`src/rtl/stat_minmax_if.sv`:
```
// Sample stream, session control and result bus for stat_minmax.
interface stat_minmax_if;
  logic       start;
  logic       in_valid;
  logic [3:0] in_data;
  logic       in_last;
  logic       in_ready;
  logic       busy;
  logic       done;
  logic [3:0] min_out;
  logic [3:0] max_out;
  logic [7:0] sum_out;
  logic [4:0] count_out;

  // Driver side: opens sessions and offers samples.
  modport master (
    output start, in_valid, in_data, in_last,
    input  in_ready, busy, done, min_out, max_out, sum_out, count_out
  );

  // Block side: collects samples and reports statistics.
  modport slave (
    input  start, in_valid, in_data, in_last,
    output in_ready, busy, done, min_out, max_out, sum_out, count_out
  );
endinterface

```
`src/rtl/stat_minmax.sv`:
```
// Per-session min/max/sum/count of a stream of 4-bit unsigned samples.
module stat_minmax #(
  parameter int unsigned MAX_N = 16
) (
  input  logic          clk,
  input  logic          rst_n,
  stat_minmax_if.slave  bus
);

  localparam int unsigned DW = 4;
  localparam int unsigned SW = 8;
  localparam int unsigned CW = 5;

  typedef enum logic [1:0] {
    IDLE    = 2'd0,
    COLLECT = 2'd1,
    REPORT  = 2'd2
  } state_e;

  state_e          state_q;
  logic            in_ready_q;
  logic            busy_q;
  logic            done_q;
  logic [DW-1:0]   min_q;
  logic [DW-1:0]   max_q;
  logic [SW-1:0]   sum_q;
  logic [CW-1:0]   count_q;

  logic            accept_c;
  logic            first_c;
  logic            final_c;
  logic [CW-1:0]   count_inc_c;

  // Sample handshake and session-termination decode.
  assign accept_c    = in_ready_q && bus.in_valid;
  assign first_c     = (count_q == CW'(0));
  assign count_inc_c = count_q + CW'(1);
  assign final_c     = bus.in_last || (count_inc_c == CW'(MAX_N));

  // Session FSM with registered status and result outputs.
  always_ff @(posedge clk or negedge rst_n) begin
    if (!rst_n) begin
      state_q    <= IDLE;
      in_ready_q <= 1'b0;
      busy_q     <= 1'b0;
      done_q     <= 1'b0;
      min_q      <= '0;
      max_q      <= '0;
      sum_q      <= '0;
      count_q    <= '0;
    end else begin
      case (state_q)
        IDLE: begin
          done_q <= 1'b0;
          if (bus.start) begin
            state_q    <= COLLECT;
            in_ready_q <= 1'b1;
            busy_q     <= 1'b1;
            sum_q      <= '0;
            count_q    <= '0;
          end
        end
        COLLECT: begin
          if (accept_c) begin
            // First sample seeds both extremes; equal values leave them alone.
            if (first_c || (bus.in_data < min_q)) min_q <= bus.in_data;
            if (first_c || (bus.in_data > max_q)) max_q <= bus.in_data;
            sum_q   <= sum_q + SW'(bus.in_data);
            count_q <= count_inc_c;
            if (final_c) begin
              state_q    <= REPORT;
              in_ready_q <= 1'b0;
              busy_q     <= 1'b0;
              done_q     <= 1'b1;
            end
          end
        end
        REPORT: begin
          // start is intentionally dropped here.
          done_q  <= 1'b0;
          state_q <= IDLE;
        end
        default: begin
          state_q    <= IDLE;
          in_ready_q <= 1'b0;
          busy_q     <= 1'b0;
          done_q     <= 1'b0;
        end
      endcase
    end
  end

  // Drive the bus from the registered state.
  assign bus.in_ready  = in_ready_q;
  assign bus.busy      = busy_q;
  assign bus.done      = done_q;
  assign bus.min_out   = min_q;
  assign bus.max_out   = max_q;
  assign bus.sum_out   = sum_q;
  assign bus.count_out = count_q;

endmodule

```
`src/flat_wrapper.sv`:
```
// flat-port wrapper written by rule: the top's interface ports become plain ports
module stat_minmax_flat 
#(
  parameter int unsigned MAX_N = 16
)
  (clk, rst_n, bus_start, bus_in_valid, bus_in_data, bus_in_last, bus_in_ready, bus_busy, bus_done, bus_min_out, bus_max_out, bus_sum_out, bus_count_out);
  stat_minmax_if bus_i ();
  input  logic clk;
  input  logic rst_n;
  input wire logic [$bits(bus_i.start)-1:0] bus_start;
  input wire logic [$bits(bus_i.in_valid)-1:0] bus_in_valid;
  input wire logic [$bits(bus_i.in_data)-1:0] bus_in_data;
  input wire logic [$bits(bus_i.in_last)-1:0] bus_in_last;
  output wire logic [$bits(bus_i.in_ready)-1:0] bus_in_ready;
  output wire logic [$bits(bus_i.busy)-1:0] bus_busy;
  output wire logic [$bits(bus_i.done)-1:0] bus_done;
  output wire logic [$bits(bus_i.min_out)-1:0] bus_min_out;
  output wire logic [$bits(bus_i.max_out)-1:0] bus_max_out;
  output wire logic [$bits(bus_i.sum_out)-1:0] bus_sum_out;
  output wire logic [$bits(bus_i.count_out)-1:0] bus_count_out;
  assign bus_i.start = bus_start;
  assign bus_i.in_valid = bus_in_valid;
  assign bus_i.in_data = bus_in_data;
  assign bus_i.in_last = bus_in_last;
  assign bus_in_ready = bus_i.in_ready;
  assign bus_busy = bus_i.busy;
  assign bus_done = bus_i.done;
  assign bus_min_out = bus_i.min_out;
  assign bus_max_out = bus_i.max_out;
  assign bus_sum_out = bus_i.sum_out;
  assign bus_count_out = bus_i.count_out;
  stat_minmax #(.MAX_N(MAX_N)) u_core (.clk(clk), .rst_n(rst_n), .bus(bus_i));
endmodule
```
`config.mk`:
```
export PLATFORM = ihp-sg13g2
export DESIGN_NAME = stat_minmax_flat
export DESIGN_NICKNAME = d
export VERILOG_FILES = /design/src/rtl/stat_minmax_if.sv /design/src/rtl/stat_minmax.sv /design/src/flat_wrapper.sv
export SDC_FILE = /design/constraint.sdc
export NUM_CORES = 1
export LEC_CHECK = 0
export ABC_AREA = 1
export BUFFER_PORTS_ARGS = -buffer_cell sg13g2_buf_2
export CAP_MARGIN = 20
export CORE_MARGIN = 24
export CORE_UTILIZATION = 52
export DETAILED_ROUTE_END_ITERATION = 16
export PLACE_DENSITY = 0.79
export REMOVE_ABC_BUFFERS = 1
export SLEW_MARGIN = 20
export SYNTH_ARGS = -nofsm -noshare
export SYNTH_HDL_FRONTEND = slang
export SYNTH_SLANG_ARGS = --single-unit
```
`constraint.sdc`:
```
create_clock -name clk -period 1.4 [get_ports clk]
set_input_delay 0.21 -clock clk [delete_from_list [all_inputs] [get_ports clk]]
set_output_delay 0.21 -clock clk [all_outputs]
set_load 0.02 [all_outputs]
```
# After elaboration in Yosys (flattened, before gate mapping)
# Cells that the tools add are included.
# op_classes
add_sub_neg	2
magnitude_cmp	2
eq_ne	6
n_mux	17
bitwise	1
n_reduce_logical	13
# op_table
operator	count
two-way mux 8 bit	2
one-hot mux 8 bit (2 select lines)	1
AND reduction 3 bit	4
two-way mux 5 bit	2
one-hot mux 5 bit (2 select lines)	1
adder 8 x 4 -> 8 bit	1
two-way mux 1 bit	6
two-way mux 2 bit	3
adder 5 x 1 -> 5 bit (second input constant)	1
equality test 5 bit (second input constant)	1
logical NOT 5 bit	1
greater-than comparator 4 bit	1
less-than comparator 4 bit	1
!= test 2 x 1 -> 1 bit (second input constant)	2
one-hot mux 2 bit (2 select lines)	1
AND reduction 4 bit	1
logical OR 1 bit	3
one-hot mux 1 bit (3 select lines)	1
equality test 2 x 1 -> 1 bit (second input constant)	1
equality test 2 bit (second input constant)	1
logical NOT 2 bit	1
!= test 2 bit (second input constant)	1
AND reduction 2 bit	1
nonzero test 2 bit	1
2 further kinds	2
# word_totals
ff_bits	25
input_bits	9
out_inout_bits	24
wordCells	48

# Longest topological paths before layout
# Gate-level depths: netlist (run 1).
# logic_depth
ltp_word	6
depth_mapped	11
mapped_depth_nobuf	11

# Least setup slack after synthesis (run 1)
# OpenSTA, ideal clock, no wires.
# synth_timing
path_kind	reg-to-reg
start	reg u_core.sum_q[0] (netlist: u_core.bus.sum_out[0])
end	reg u_core.sum_q[7] (netlist: u_core.bus.sum_out[7])
setup_ns	0.119
arrival_time_ns	0.992
required_ns	1.281
setup_slack_ns	0.289
path_stages_with_launch	12
path_buffers	0
period_less_slack_ns	1.111
cell_sequence	dfrbpq_1 -> nand2_1 -> o21ai_1 -> nand2_1 -> nand2_1 -> nand2_1 -> nand2_1 -> nand2_2 -> nor2_2 -> nand2_2 -> nand2_2 -> nor2b_2
# synth_via
elab_chain_len	3
# synth_lines
item	line	source
start: declaration	stat_minmax.sv:26	logic [SW-1:0] sum_q;
start signal: assignment	stat_minmax.sv:68	sum_q <= sum_q + SW'(bus.in_data);
adder 8 x 4 -> 8 bit	stat_minmax.sv:68	
two-way mux 8 bit	stat_minmax.sv:64	if (accept_c) begin
one-hot mux 8 bit (2 select lines)	stat_minmax.sv:52	case (state_q)
# No other way between the ends. The select of a mux whose other input is x is not followed.
# A chain may end at the register's enable or synchronous reset.

# Final worst setup path (run 1)
# Ends and elaborated chain as after synthesis.

==> results of run 1 <==
## area by class of cell
type / instances / area, um^2 / area share, %
clock buffer: 5 / 45.36 / 1.701
clock inverter: 3 / 16.33 / 0.6122
inverter: 17 / 114.3 / 4.286
multi-input combinational: 105 / 932.6 / 34.97
sequential: 25 / 1225 / 45.92
timing repair buffer: 38 / 333.9 / 12.52
## synthesized netlist by cell type
master / number / area (um^2)
nand4_1: 2 / 21.77
xor2_1: 2 / 29.03
nand2_1: 28 / 203.2
nor2_2: 3 / 32.66
nand2b_1: 1 / 9.072
o21ai_1: 20 / 181.4
xnor2_1: 1 / 14.52
inv_4: 4 / 43.55
inv_1: 13 / 70.76
nor2_1: 16 / 116.1
buf_1: 3 / 21.77
a22oi_1: 4 / 43.39
nand2_2: 3 / 32.66
dfrbpq_1: 25 / 1225
a21oi_1: 5 / 45.36
nor2b_2: 1 / 12.70
nand3b_1: 1 / 12.70
and2_1: 1 / 9.072
nor2b_1: 4 / 36.29
nor3_1: 7 / 63.50
nand3_1: 2 / 18.14
a21o_1: 4 / 50.80
## where the power goes
group	total, mW	internal, mW	switching, mW
logic	0.832	0.318	0.513
registers	1.45	1.31	0.141
clock network	0.235	0.0785	0.156
## state kept, by name (all words and copies together), names as in the netlist
signal / flops
u_core.state_q: 2
u_core.bus.done: 1
u_core.bus.count_out: 5
u_core.bus.sum_out: 8
u_core.bus.max_out: 4
u_core.bus.in_ready: 1
u_core.bus.min_out: 4
## through the flow
stage	util [%]	setup WS [ps]	power, mW	instance area (um^2)
floorplan	-	249.0	1.976	2272
global placement	65.04	187.8	2.288	2605
detailed placement	65.04	156.8	2.321	2605
CTS	66.58	195.8	2.538	2667
global route	66.58	66.63	2.661	2667
finish	66.58	193.5	2.519	2667
## per-layer routing
metal	share of wire, %	vias up	global-route usage [%]	routed length [um]
Metal1	-	596	-	-
Metal2	56	478	12.52	2514
Metal3	43	8	7.484	1899
Metal4	0.94	0	0	42
Metal5	0	-	0	0
## worst paths after layout
| kind | from | endpoint | slack, ps | depth (start not counted) |
|---|---|---|---|---|
| setup / recovery | u_core.bus.sum_out[0]$_DFFE_PN0P_ | u_core.bus.sum_out[7]$_DFFE_PN0P_ | 190 | 11 |
| hold / removal | bus_in_last | u_core.state_q[1]$_DFFE_PN0P_ | 190 | 3 |
| setup reg to reg | u_core.bus.sum_out[0]$_DFFE_PN0P_ | u_core.bus.sum_out[7]$_DFFE_PN0P_ | 190 | 11 |
| hold reg to reg | u_core.bus.max_out[0]$_DFFE_PN0P_ | u_core.bus.max_out[0]$_DFFE_PN0P_ | 320 | 2 |
| max in group asynchronous | rst_n | u_core.bus.sum_out[7]$_DFFE_PN0P_ | 850 | 2 |
| min in group asynchronous | rst_n | u_core.bus.count_out[4]$_DFFE_PN0P_ | 240 | 1 |
## worst max-delay path: cells and delay by family, from the launching register on
family           cells  cell delay (ps)
AO/OA/AOI/OAI        1              140
flip-flops           1              220
AND/OR/NAND/NOR     10              730
## cell families after synthesis
kind of cell,synth area share [%]
AND/OR/NAND/NOR,24.76
AO/OA/AOI/OAI,14.00
flip-flops,53.41
buffers and inverters,5.934
XOR/XNOR,1.899
==> metrics.md, run 1 <==
| Metric | Value |
|---|---|
| Area grow syn2layout | 16.30% |
| Max Root-Sink Buffers | 2 |
| IO Count | 33 |
| Avg Cell Area, Syn | 15.29 um^2 |
| Via count | 1082 |
| Initial core utilization | 57.25% |
| Max rail drop VDD | 11.24 mV |
| Clock buffers created by TritonCTS | 5 |
| Port Buffers | 32 |
| HP Class | in -> reg |
| Pleak | 99.11 nW |
| First-pass DRT Iterations | 4 |
| Antenna violations before repair | 0 |
| Critical path cell sequence | nand2_1 -> o21ai_1 -> nand2_1 -> nand2_1 -> nand2_1 -> nand2_1 -> nand2_2 -> nor2_2 -> nand2_2 -> nand2_2 -> nor2b_2 |
| Worst setup SP type | flop |
| GPL Wtd Cong | 0.4795 |
| GRT Overall Usage | 4.851% |
| ANT nets after route | 0 |
| Crit-path max FO | 3 |
| CTS tree | done |
| Hold-fix buffers, CTS | 0 |
| TNS Setup | 0 ps |
| Seq cells post-synth | 25 |
| Critical Path AT | 1300 ps |
| Post-CTS Setup Bufs | 0 |
| Ys Warns | 1 |
| Tcrit/Tclk final | 86.18% |
| CP required | 1500 ps |
| Fraction of layout cells with a size suffix above 1 | 24.87% |
| Register area share after synthesis | 53.41% |
| Final Hold Violating Endpoints | 0 |
| Worst Setup End Kind | flop |
| Synth cell types | 22 |
| CTS sink count | 25 |
| Mapped cell area | 0.002293 mm^2 |
| Most frequent cells in the layout | buf_2, nand2_1, dfrbpq_1 |
| Fmax | 828.9 MHz |
| Worst Max-Slew Pin Slew | 365.3 ps |
| Endpoints failing setup | 0 |
| Nets | 201 |
| Total wire length | 4.456 mm |
| # rows | 16 |
| Clk Latency, worst-skew pair | 210 ps |
| Post_cts resized | 0 |
| Via density | 5.606 |
| Drt drc | 0 |
| Syn Inst Count | 150 |
| Antenna fix cells | 0 |
| Crit-path slowest cell | dfrbpq_1 |
| Final Skew | 10.10 ps |
| Number of max-cap violations | 0 |
| Number of global-route vias before repair | 1092 |
| TAP cells | 0 |
| Dpl cells | 185 |
| Min cycle time layout | 1206 ps |
| Pins over their fanout limit | 0 |
| Grt total ovfl | 0 |
| Pwr per Cell Area | 944.4 mW/mm^2 |
| Largest net degree at the start of global routing | 9 |
| Hpwl dp | 3.614 mm |
| Worst slew margin | 85.43% |
| Die H | 114.4 um |
| Worst Path Class, Setup | reg -> reg |
| RSZ-0062 raised after global routing | no |
| Commonest non-fill, non-tap cell in the layout | buf_2 |
| Layout Cells excl Fill | 193 |
| Wire per inst | 23.09 um |
| Iteration-0 DRC Markers | 53 |
| First-pass GRT wire length | 6.904 mm |
| Reg clk slew, reported paths | 80 ps |
| Die width | 114.4 um |
| Die area | 0.01309 mm^2 |
| # H-tree levels | 2 |
| Hold_ws | 192.3 ps |
| Critical path's largest stage delay | 220 ps |
| Most frequent CP cell | nand2_1 |
| Max-slew violation count | 0 |
| Root buffer cell | buf_2 |
| # fillers | 197 |
| Core area | 0.004006 mm^2 |
| Status | finished, final reports clean |
(Power assumes the default switching activity.)
==> run 2, diff against run 1 <==
Settings changed: CORE_UTILIZATION 52 to 30, PLACE_DENSITY 0.79 to default, REMOVE_ABC_BUFFERS 1 to default.
==> metrics.md, run 2 (same netlist as run 1, synthesis figures left out) <==
| Metric | Value |
|---|---|
| Die width | 135.4 um (+18%) |
| Fmax | 850.7 MHz (+2.6%) |
| Endpoints failing setup | 0 (unchanged) |
| # fillers | 477 (+140%) |
| Hold Path End | u_core.state_q[1]$_DFFE_PN0P_ |
| Worst R2R Setup Slack | 220 ps (+30 ps) |
| First-pass DRT Iterations | 4 (unchanged) |
| Most frequent cells in the layout | buf_2, nand2_1, dfrbpq_1 |
| Largest net degree at the start of global routing | 8 (-1) |
| Post-Synthesis Net Count | 159 |
| Worst slew margin | 91.96% (+6.5 points) |
| Area of the multi-input gates | 932.6 um^2 (unchanged) |
| CP required | 1480 ps (-20 ps) |
| Post-DP Area | 0.002622 mm^2 (+0.63%) |
| Worst-case reg-to-reg path depth | 11 (unchanged) |
| Max-slew violation count | 0 (unchanged) |
| Max Root-Sink Buffers | 2 (unchanged) |
| Hpwl dp | 3.679 mm (+1.8%) |
| Max rail drop VDD | 13.06 mV (+16%) |
| Commonest non-fill, non-tap cell in the layout | buf_2 |
| Pins over their fanout limit | 0 (unchanged) |
| Reg2reg start | u_core.bus.sum_out[0]$_DFFE_PN0P_ |
| Fraction of layout cells with a size suffix above 1 | 25.13% (+0.26 points) |
| Antenna violations before repair | 0 (unchanged) |
| RSZ-0062 raised after global routing | no |
| Number of max-cap violations | 0 (unchanged) |
| RR Endpoint | u_core.bus.sum_out[7]$_DFFE_PN0P_ |
| Drt drc | 0 (unchanged) |
| Final Skew | 2.322 ps (-7.777 ps) |
| Pwr per Cell Area | 954.9 mW/mm^2 (+1.1%) |
| # rows | 22 (+6) |
| # H-tree levels | 2 (unchanged) |
| Wire per inst | 22.85 um (-1.0%) |
| Worst Path Class, Setup | reg -> reg |
| Via count | 1069 (-1.2%) |
| Final WS setup | 224.5 ps (+30.96 ps) |
| Status | finished, final reports clean |
| Grt total ovfl | 0 (unchanged) |
| Worst setup SP type | flop |
| Area grow syn2layout | 18.20% |
| Iteration-0 DRC Markers | 46 (-13%) |
| Worst Max-Slew Pin Slew | 201.5 ps (-163.8 ps) |
| CTS sink count | 25 (unchanged) |
| Pleak | 295.2 nW (+200%) |
| Reg clk slew, reported paths | 50 ps (-30 ps) |
| Place WS | 170.6 ps (+13.84 ps) |
| CTS tree | done |
| Clock buffers created by TritonCTS | 5 (unchanged) |
| Core Util, Final | 37.31% (-29 points) |
| Total wire length | 4.455 mm (about the same) |
| Hold-fix buffers, CTS | 0 (unchanged) |
| Tcrit/Tclk final | 83.96% (-2.2 points) |
| TNS Setup | 0 ps (unchanged) |
| Dpl cells | 187 (+1.1%) |
| Worst min-delay path startpoint | bus_in_last |
| Nets | 203 (+1.0%) |
| Final Hold Violating Endpoints | 0 (unchanged) |
| Core area | 0.007265 mm^2 (+81%) |
| TAP cells | 0 (unchanged) |
| HP Class | in -> reg |
| Hold path depth | 3 (unchanged) |
| Worst Setup End Kind | flop |
| IO Count | 33 (unchanged) |
| Final Cell Area | 0.002711 mm^2 (+1.6%) |
| Port Buffers | 32 (unchanged) |
| Layout Cells excl Fill | 195 (+1.0%) |
| Via density | 5.482 (-2.2%) |
| Min cycle time layout | 1176 ps (-30.96 ps) |
| Hold_ws | 207.7 ps (+15.44 ps) |
| Pwr Total | 2.588 mW (+2.8%) |
| Die area | 0.01834 mm^2 (+40%) |
| Post_cts resized | 0 (unchanged) |
| Antenna fix cells | 0 (unchanged) |
| Register area | 0.001225 mm^2 (unchanged) |
| ANT nets after route | 0 (unchanged) |
| Clk Latency, worst-skew pair | 200 ps (about the same) |
| Die H | 135.4 um (+18%) |
| GPL Wtd Cong | 0.4964 (+3.5%) |
| Crit-path max FO | 3 (unchanged) |
| Max FFs per register | 8 (unchanged) |
| Initial core utilization | 31.57% (-26 points) |
| GRT Overall Usage | 3.510% (-1.3 points) |
| Root buffer cell | buf_4 |
| Post-CTS Setup Bufs | 0 (unchanged) |
| Critical Path AT | 1260 ps (-40 ps) |
| First-pass GRT wire length | 6.962 mm (+0.84%) |
| Number of global-route vias before repair | 1109 (+1.6%) |
==> run 2: changes by cell type in the layout (fill, tap and decap cells not counted), sizes merged <==
cell	previous run	this run
buf	43	45
==> run 2: how the worst max path moves through the flow <==
stage | start | endpoint | slack [ps] | cells after the start
floorplan | u_core.bus.sum_out[0]$_DFFE_PN0P_ | u_core.bus.sum_out[7]$_DFFE_PN0P_ | 290 | 11
global placement | bus_in_data[0] | u_core.bus.sum_out[7]$_DFFE_PN0P_ | 210 | 12
detailed placement | bus_in_data[0] | u_core.bus.sum_out[7]$_DFFE_PN0P_ | 170 | 12
CTS | u_core.bus.sum_out[0]$_DFFE_PN0P_ | u_core.bus.sum_out[7]$_DFFE_PN0P_ | 230 | 11
global route | u_core.bus.sum_out[0]$_DFFE_PN0P_ | u_core.bus.sum_out[7]$_DFFE_PN0P_ | 100 | 11
finish | u_core.bus.sum_out[0]$_DFFE_PN0P_ | u_core.bus.sum_out[7]$_DFFE_PN0P_ | 220 | 11
==> run 2: cell type report <==
type | count | area share, %
multi-input cells | 105 | 34.40
inverters | 17 | 4.217
flip-flops and latches | 25 | 45.18
clock inverters | 3 | 0.6024
repair buffers | 40 | 12.92
clock buffers | 5 | 2.677
==> run 2: where the power goes <==
part	total, mW	switching [mW]	internal [mW]
registers	1.46	0.143	1.32
clock network	0.299	0.160	0.139
logic	0.827	0.504	0.323
==> run 2: critical path, cell delays in order, from the launching register on <==
cell,delay [ps]
dfrbpq_1,210
nand2_1,100
o21ai_1,140
nand2_1,90
nand2_1,60
nand2_1,80
nand2_1,60
nand2_2,60
nor2_2,90
nand2_2,70
nand2_2,30
nor2b_2,80
==> run 2: layer usage <==
layer	track usage, %	part of all wire, %	wire [um]	vias to the layer above
Metal1	-	-	-	599
Metal2	8.152	50	2217	464
Metal3	6.106	50	2226	6
Metal4	0	0.27	12	0
Metal5	0	0	0	-
==> run 3, diff against run 2 <==
Settings changed: ABC_AREA 1 to 0.
Clock period 1.4 ns to 1.2 ns, I/O delays scaled along.
==> metrics.md, run 3 <==
| Metric | Value |
|---|---|
| CTS sink count | 25 (unchanged) |
| Dpl cells | 193 (+3.2%) |
| Max rail drop VDD | 4.393 mV (-66%) |
| Pwr per Cell Area | 1067 mW/mm^2 (+12%) |
| Mapped cell area | 0.002520 mm^2 (+9.9%) |
| Antenna fix cells | 0 (unchanged) |
| Largest cells by area after synthesis | dfrbpq_1, mux2_1, nor2_1 |
| Seq cells post-synth | 25 (unchanged) |
| Post-synth top flop | dfrbpq_1 |
| Reg clk slew, reported paths | 50 ps (about the same) |
| Number of max-cap violations | 0 (unchanged) |
| Worst slew margin | 90.72% (-1.2 points) |
| Port Buffers | 32 (unchanged) |
| Status | finished, final reports clean |
| Int Power | 2.257 mW (+27%) |
| Worst setup SP type | flop |
| Critical Path AT | 1240 ps (-20 ps) |
| Area grow syn2layout | 20.01% |
| ANT nets after route | 0 (unchanged) |
| Worst Setup End Kind | flop |
| Initial core utilization | 31.78% (+0.22 points) |
| Min cycle time layout | 1150 ps (-25.72 ps) |
| CP required | 1290 ps (-190 ps) |
| Logic gate share of total power | 36.7% (+4.8 points) |
| Core area | 0.007929 mm^2 (+9.1%) |
| GRT Overall Usage | 3.681% (+0.17 points) |
| Pins over their fanout limit | 0 (unchanged) |
| Cell taking the most area after synthesis | dfrbpq_1 |
| Crit-path max FO | 5 (+2) |
| Register area share after synthesis | 48.60% (-4.8 points) |
| Endpoints failing setup | 0 (unchanged) |
| # rows | 23 (+4.5%) |
| Synth top area share | 48.60% (-4.8 points) |
| Nets | 212 (+4.4%) |
| GPL Wtd Cong | 0.4841 (-2.5%) |
| Max FFs per register | 8 (unchanged) |
| Fraction of layout cells with a size suffix above 1 | 25.00% (-0.13 points) |
| Clk Latency, worst-skew pair | 200 ps (about the same) |
| Worst-case reg-to-reg path depth | 7 (-4) |
| Clock power frac | 10.9% (-0.6 points) |
| Core Util, Final | 38.15% (+0.83 points) |
| Layout Cells excl Fill | 204 (+4.6%) |
| Switching Fraction | 30.06% (-1.1 points) |
| Hold-fix buffers, CTS | 0 (unchanged) |
| # H-tree levels | 2 (unchanged) |
| IO Count | 33 (unchanged) |
| Power share of the sequential group | 52.4% (-4.1 points) |
| Syn Inst Count | 148 (-1.3%) |
| CTS tree | done |
| Iteration-0 DRC Markers | 80 (+74%) |
| Most frequent cells in the layout | buf_2, dfrbpq_1, nor2_1 |
| Worst Max-Slew Pin Slew | 232.7 ps (+31.20 ps) |
| Die width | 139.7 um (+3.1%) |
| Antenna violations before repair | 0 (unchanged) |
| Synth cell count leaders | dfrbpq_1, nor2_1, nand2_1, mux2_1, inv_1 |
| Via density | 5.672 (+3.5%) |
| Root buffer cell | buf_4 |
| Worst R2R Setup Slack | 50 ps (-170 ps) |
| Largest net degree at the start of global routing | 9 (+1) |
| NetSw | 0.9699 mW (+20%) |
| Avg Cell Area, Syn | 17.03 um^2 (+11%) |
| Most common cell in the netlist | dfrbpq_1 |
| Pleak | 314.1 nW (+6.4%) |
| Die area | 0.01950 mm^2 (+6.3%) |
| RSZ-0062 raised after global routing | yes |
| Synth cell types | 27 (+23%) |
| Post-Synthesis Net Count | 157 (-1.3%) |
| Pwr Total | 3.227 mW (+25%) |
| Number of global-route vias before repair | 1194 (+7.7%) |
| Final Skew | 7.403 ps (+5.081 ps) |
| Worst Path Class, Setup | reg -> reg |
| Ys Warns | 1 (unchanged) |
| First-pass DRT Iterations | 4 (unchanged) |
| Max-slew violation count | 0 (unchanged) |
| Final Hold Violating Endpoints | 0 (unchanged) |
| Tcrit/Tclk final | 95.82% (+12 points) |
| Total wire length | 5.022 mm (+13%) |
| Via count | 1157 (+8.2%) |
| Die H | 139.7 um (+3.1%) |
| TAP cells | 0 (unchanged) |
| Hpwl dp | 3.978 mm (+8.1%) |
| Fmax | 869.7 MHz (+2.2%) |
| Drt drc | 0 (unchanged) |
| HP Class | in -> async |
| Wire per inst | 24.62 um (+7.8%) |
| Grt total ovfl | 0 (unchanged) |
| Commonest non-fill, non-tap cell in the layout | buf_2 |
| First-pass GRT wire length | 7.776 mm (+12%) |
| Max Root-Sink Buffers | 2 (unchanged) |
| Clock buffers created by TritonCTS | 5 (unchanged) |
| TNS Setup | 0 ps (unchanged) |
==> run 3: through the flow <==
stage	cell area (um^2)	hold slack (ps)	setup WS (ps)
3_3_place_gp	2901	305.4	27.89
2_1_floorplan	2520	277.0	18.90
4_1_cts	2990	186.7	3.820
3_5_place_dp	2901	308.5	-2.276
6_report	3025	191.1	50.22
5_1_grt	3025	178.8	-34.86
==> run 3: routing by layer <==
metal / global-route usage, % / vias to the layer above / routed length (um)
Metal5: 0 / - / 0
Metal4: 0 / 0 / 50
Metal3: 6.092 / 12 / 2239
Metal2: 8.949 / 501 / 2731
Metal1: - / 644 / -
==> run 3: what timing repair did <==
item / in CTS / in global routing
endpoints found under the setup margin: 0 / 11
setup buffers: 0 / 3
hold endpoints to repair: 0 / 0
gates resized for setup: 0 / 2
==> run 3: cells by family (layout without fill, tap and decap cells) <==
kind of cell              Yosys count  count (layout)  share of synthesized area (%)
DFF                                25              25                          48.60
buffers and inverters              14              70                          3.888
and+or+nand+nor                    62              62                          22.90
muxes                              12              12                          8.640
xor gates and xnor gates            6               6                          3.456
AOI/OAI and AO/OA                  29              29                          12.52
==> run 3: worst max-delay path, stage by stage (launching register included) <==
cell and delay, ps:
dfrbpq_2 190, nor4_2 150, buf_2 140, and2_1 120
nor3_1 50, nor4_2 100, buf_4 140, mux2_1 160
==> run 3: worst paths after layout <==
kind | startpoint | endpoint
setup / recovery | u_core.bus.count_out[2]$_DFFE_PN0P_ | u_core.bus.min_out[0]$_DFFE_PN0P_
hold / removal | rst_n | u_core.bus.sum_out[5]$_DFFE_PN0P_
setup reg to reg | u_core.bus.count_out[2]$_DFFE_PN0P_ | u_core.bus.min_out[0]$_DFFE_PN0P_
hold reg to reg | u_core.bus.done$_DFFE_PN0P_ | u_core.bus.done$_DFFE_PN0P_
max in group asynchronous | rst_n | u_core.bus.count_out[0]$_DFFE_PN0P_
min in group clk | bus_in_data[1] | u_core.bus.min_out[1]$_DFFE_PN0P_
==> run 3: power by group through the flow <==
| stage | clock network (mW) | logic [mW] | registers (mW) |
|---|---|---|---|
| final | 0.353 | 1.18 | 1.69 |
| after global routing | 0.397 | 1.31 | 1.73 |
| after CTS | 0.367 | 1.19 | 1.69 |
| after global placement | 0 | 1.18 | 1.70 |
| after floorplan | 0 | 0.588 | 1.84 |
| after detailed placement | 0 | 1.19 | 1.70 |
==> run 3: cell type report <==
type                    count  area, um^2
clock inverters             3       16.33
multi-input cells         109        1198
fillers                   535        4904
clock buffers               5       72.58
repair buffers             51       450.0
flip-flops and latches     25        1228
inverters                  11       59.88
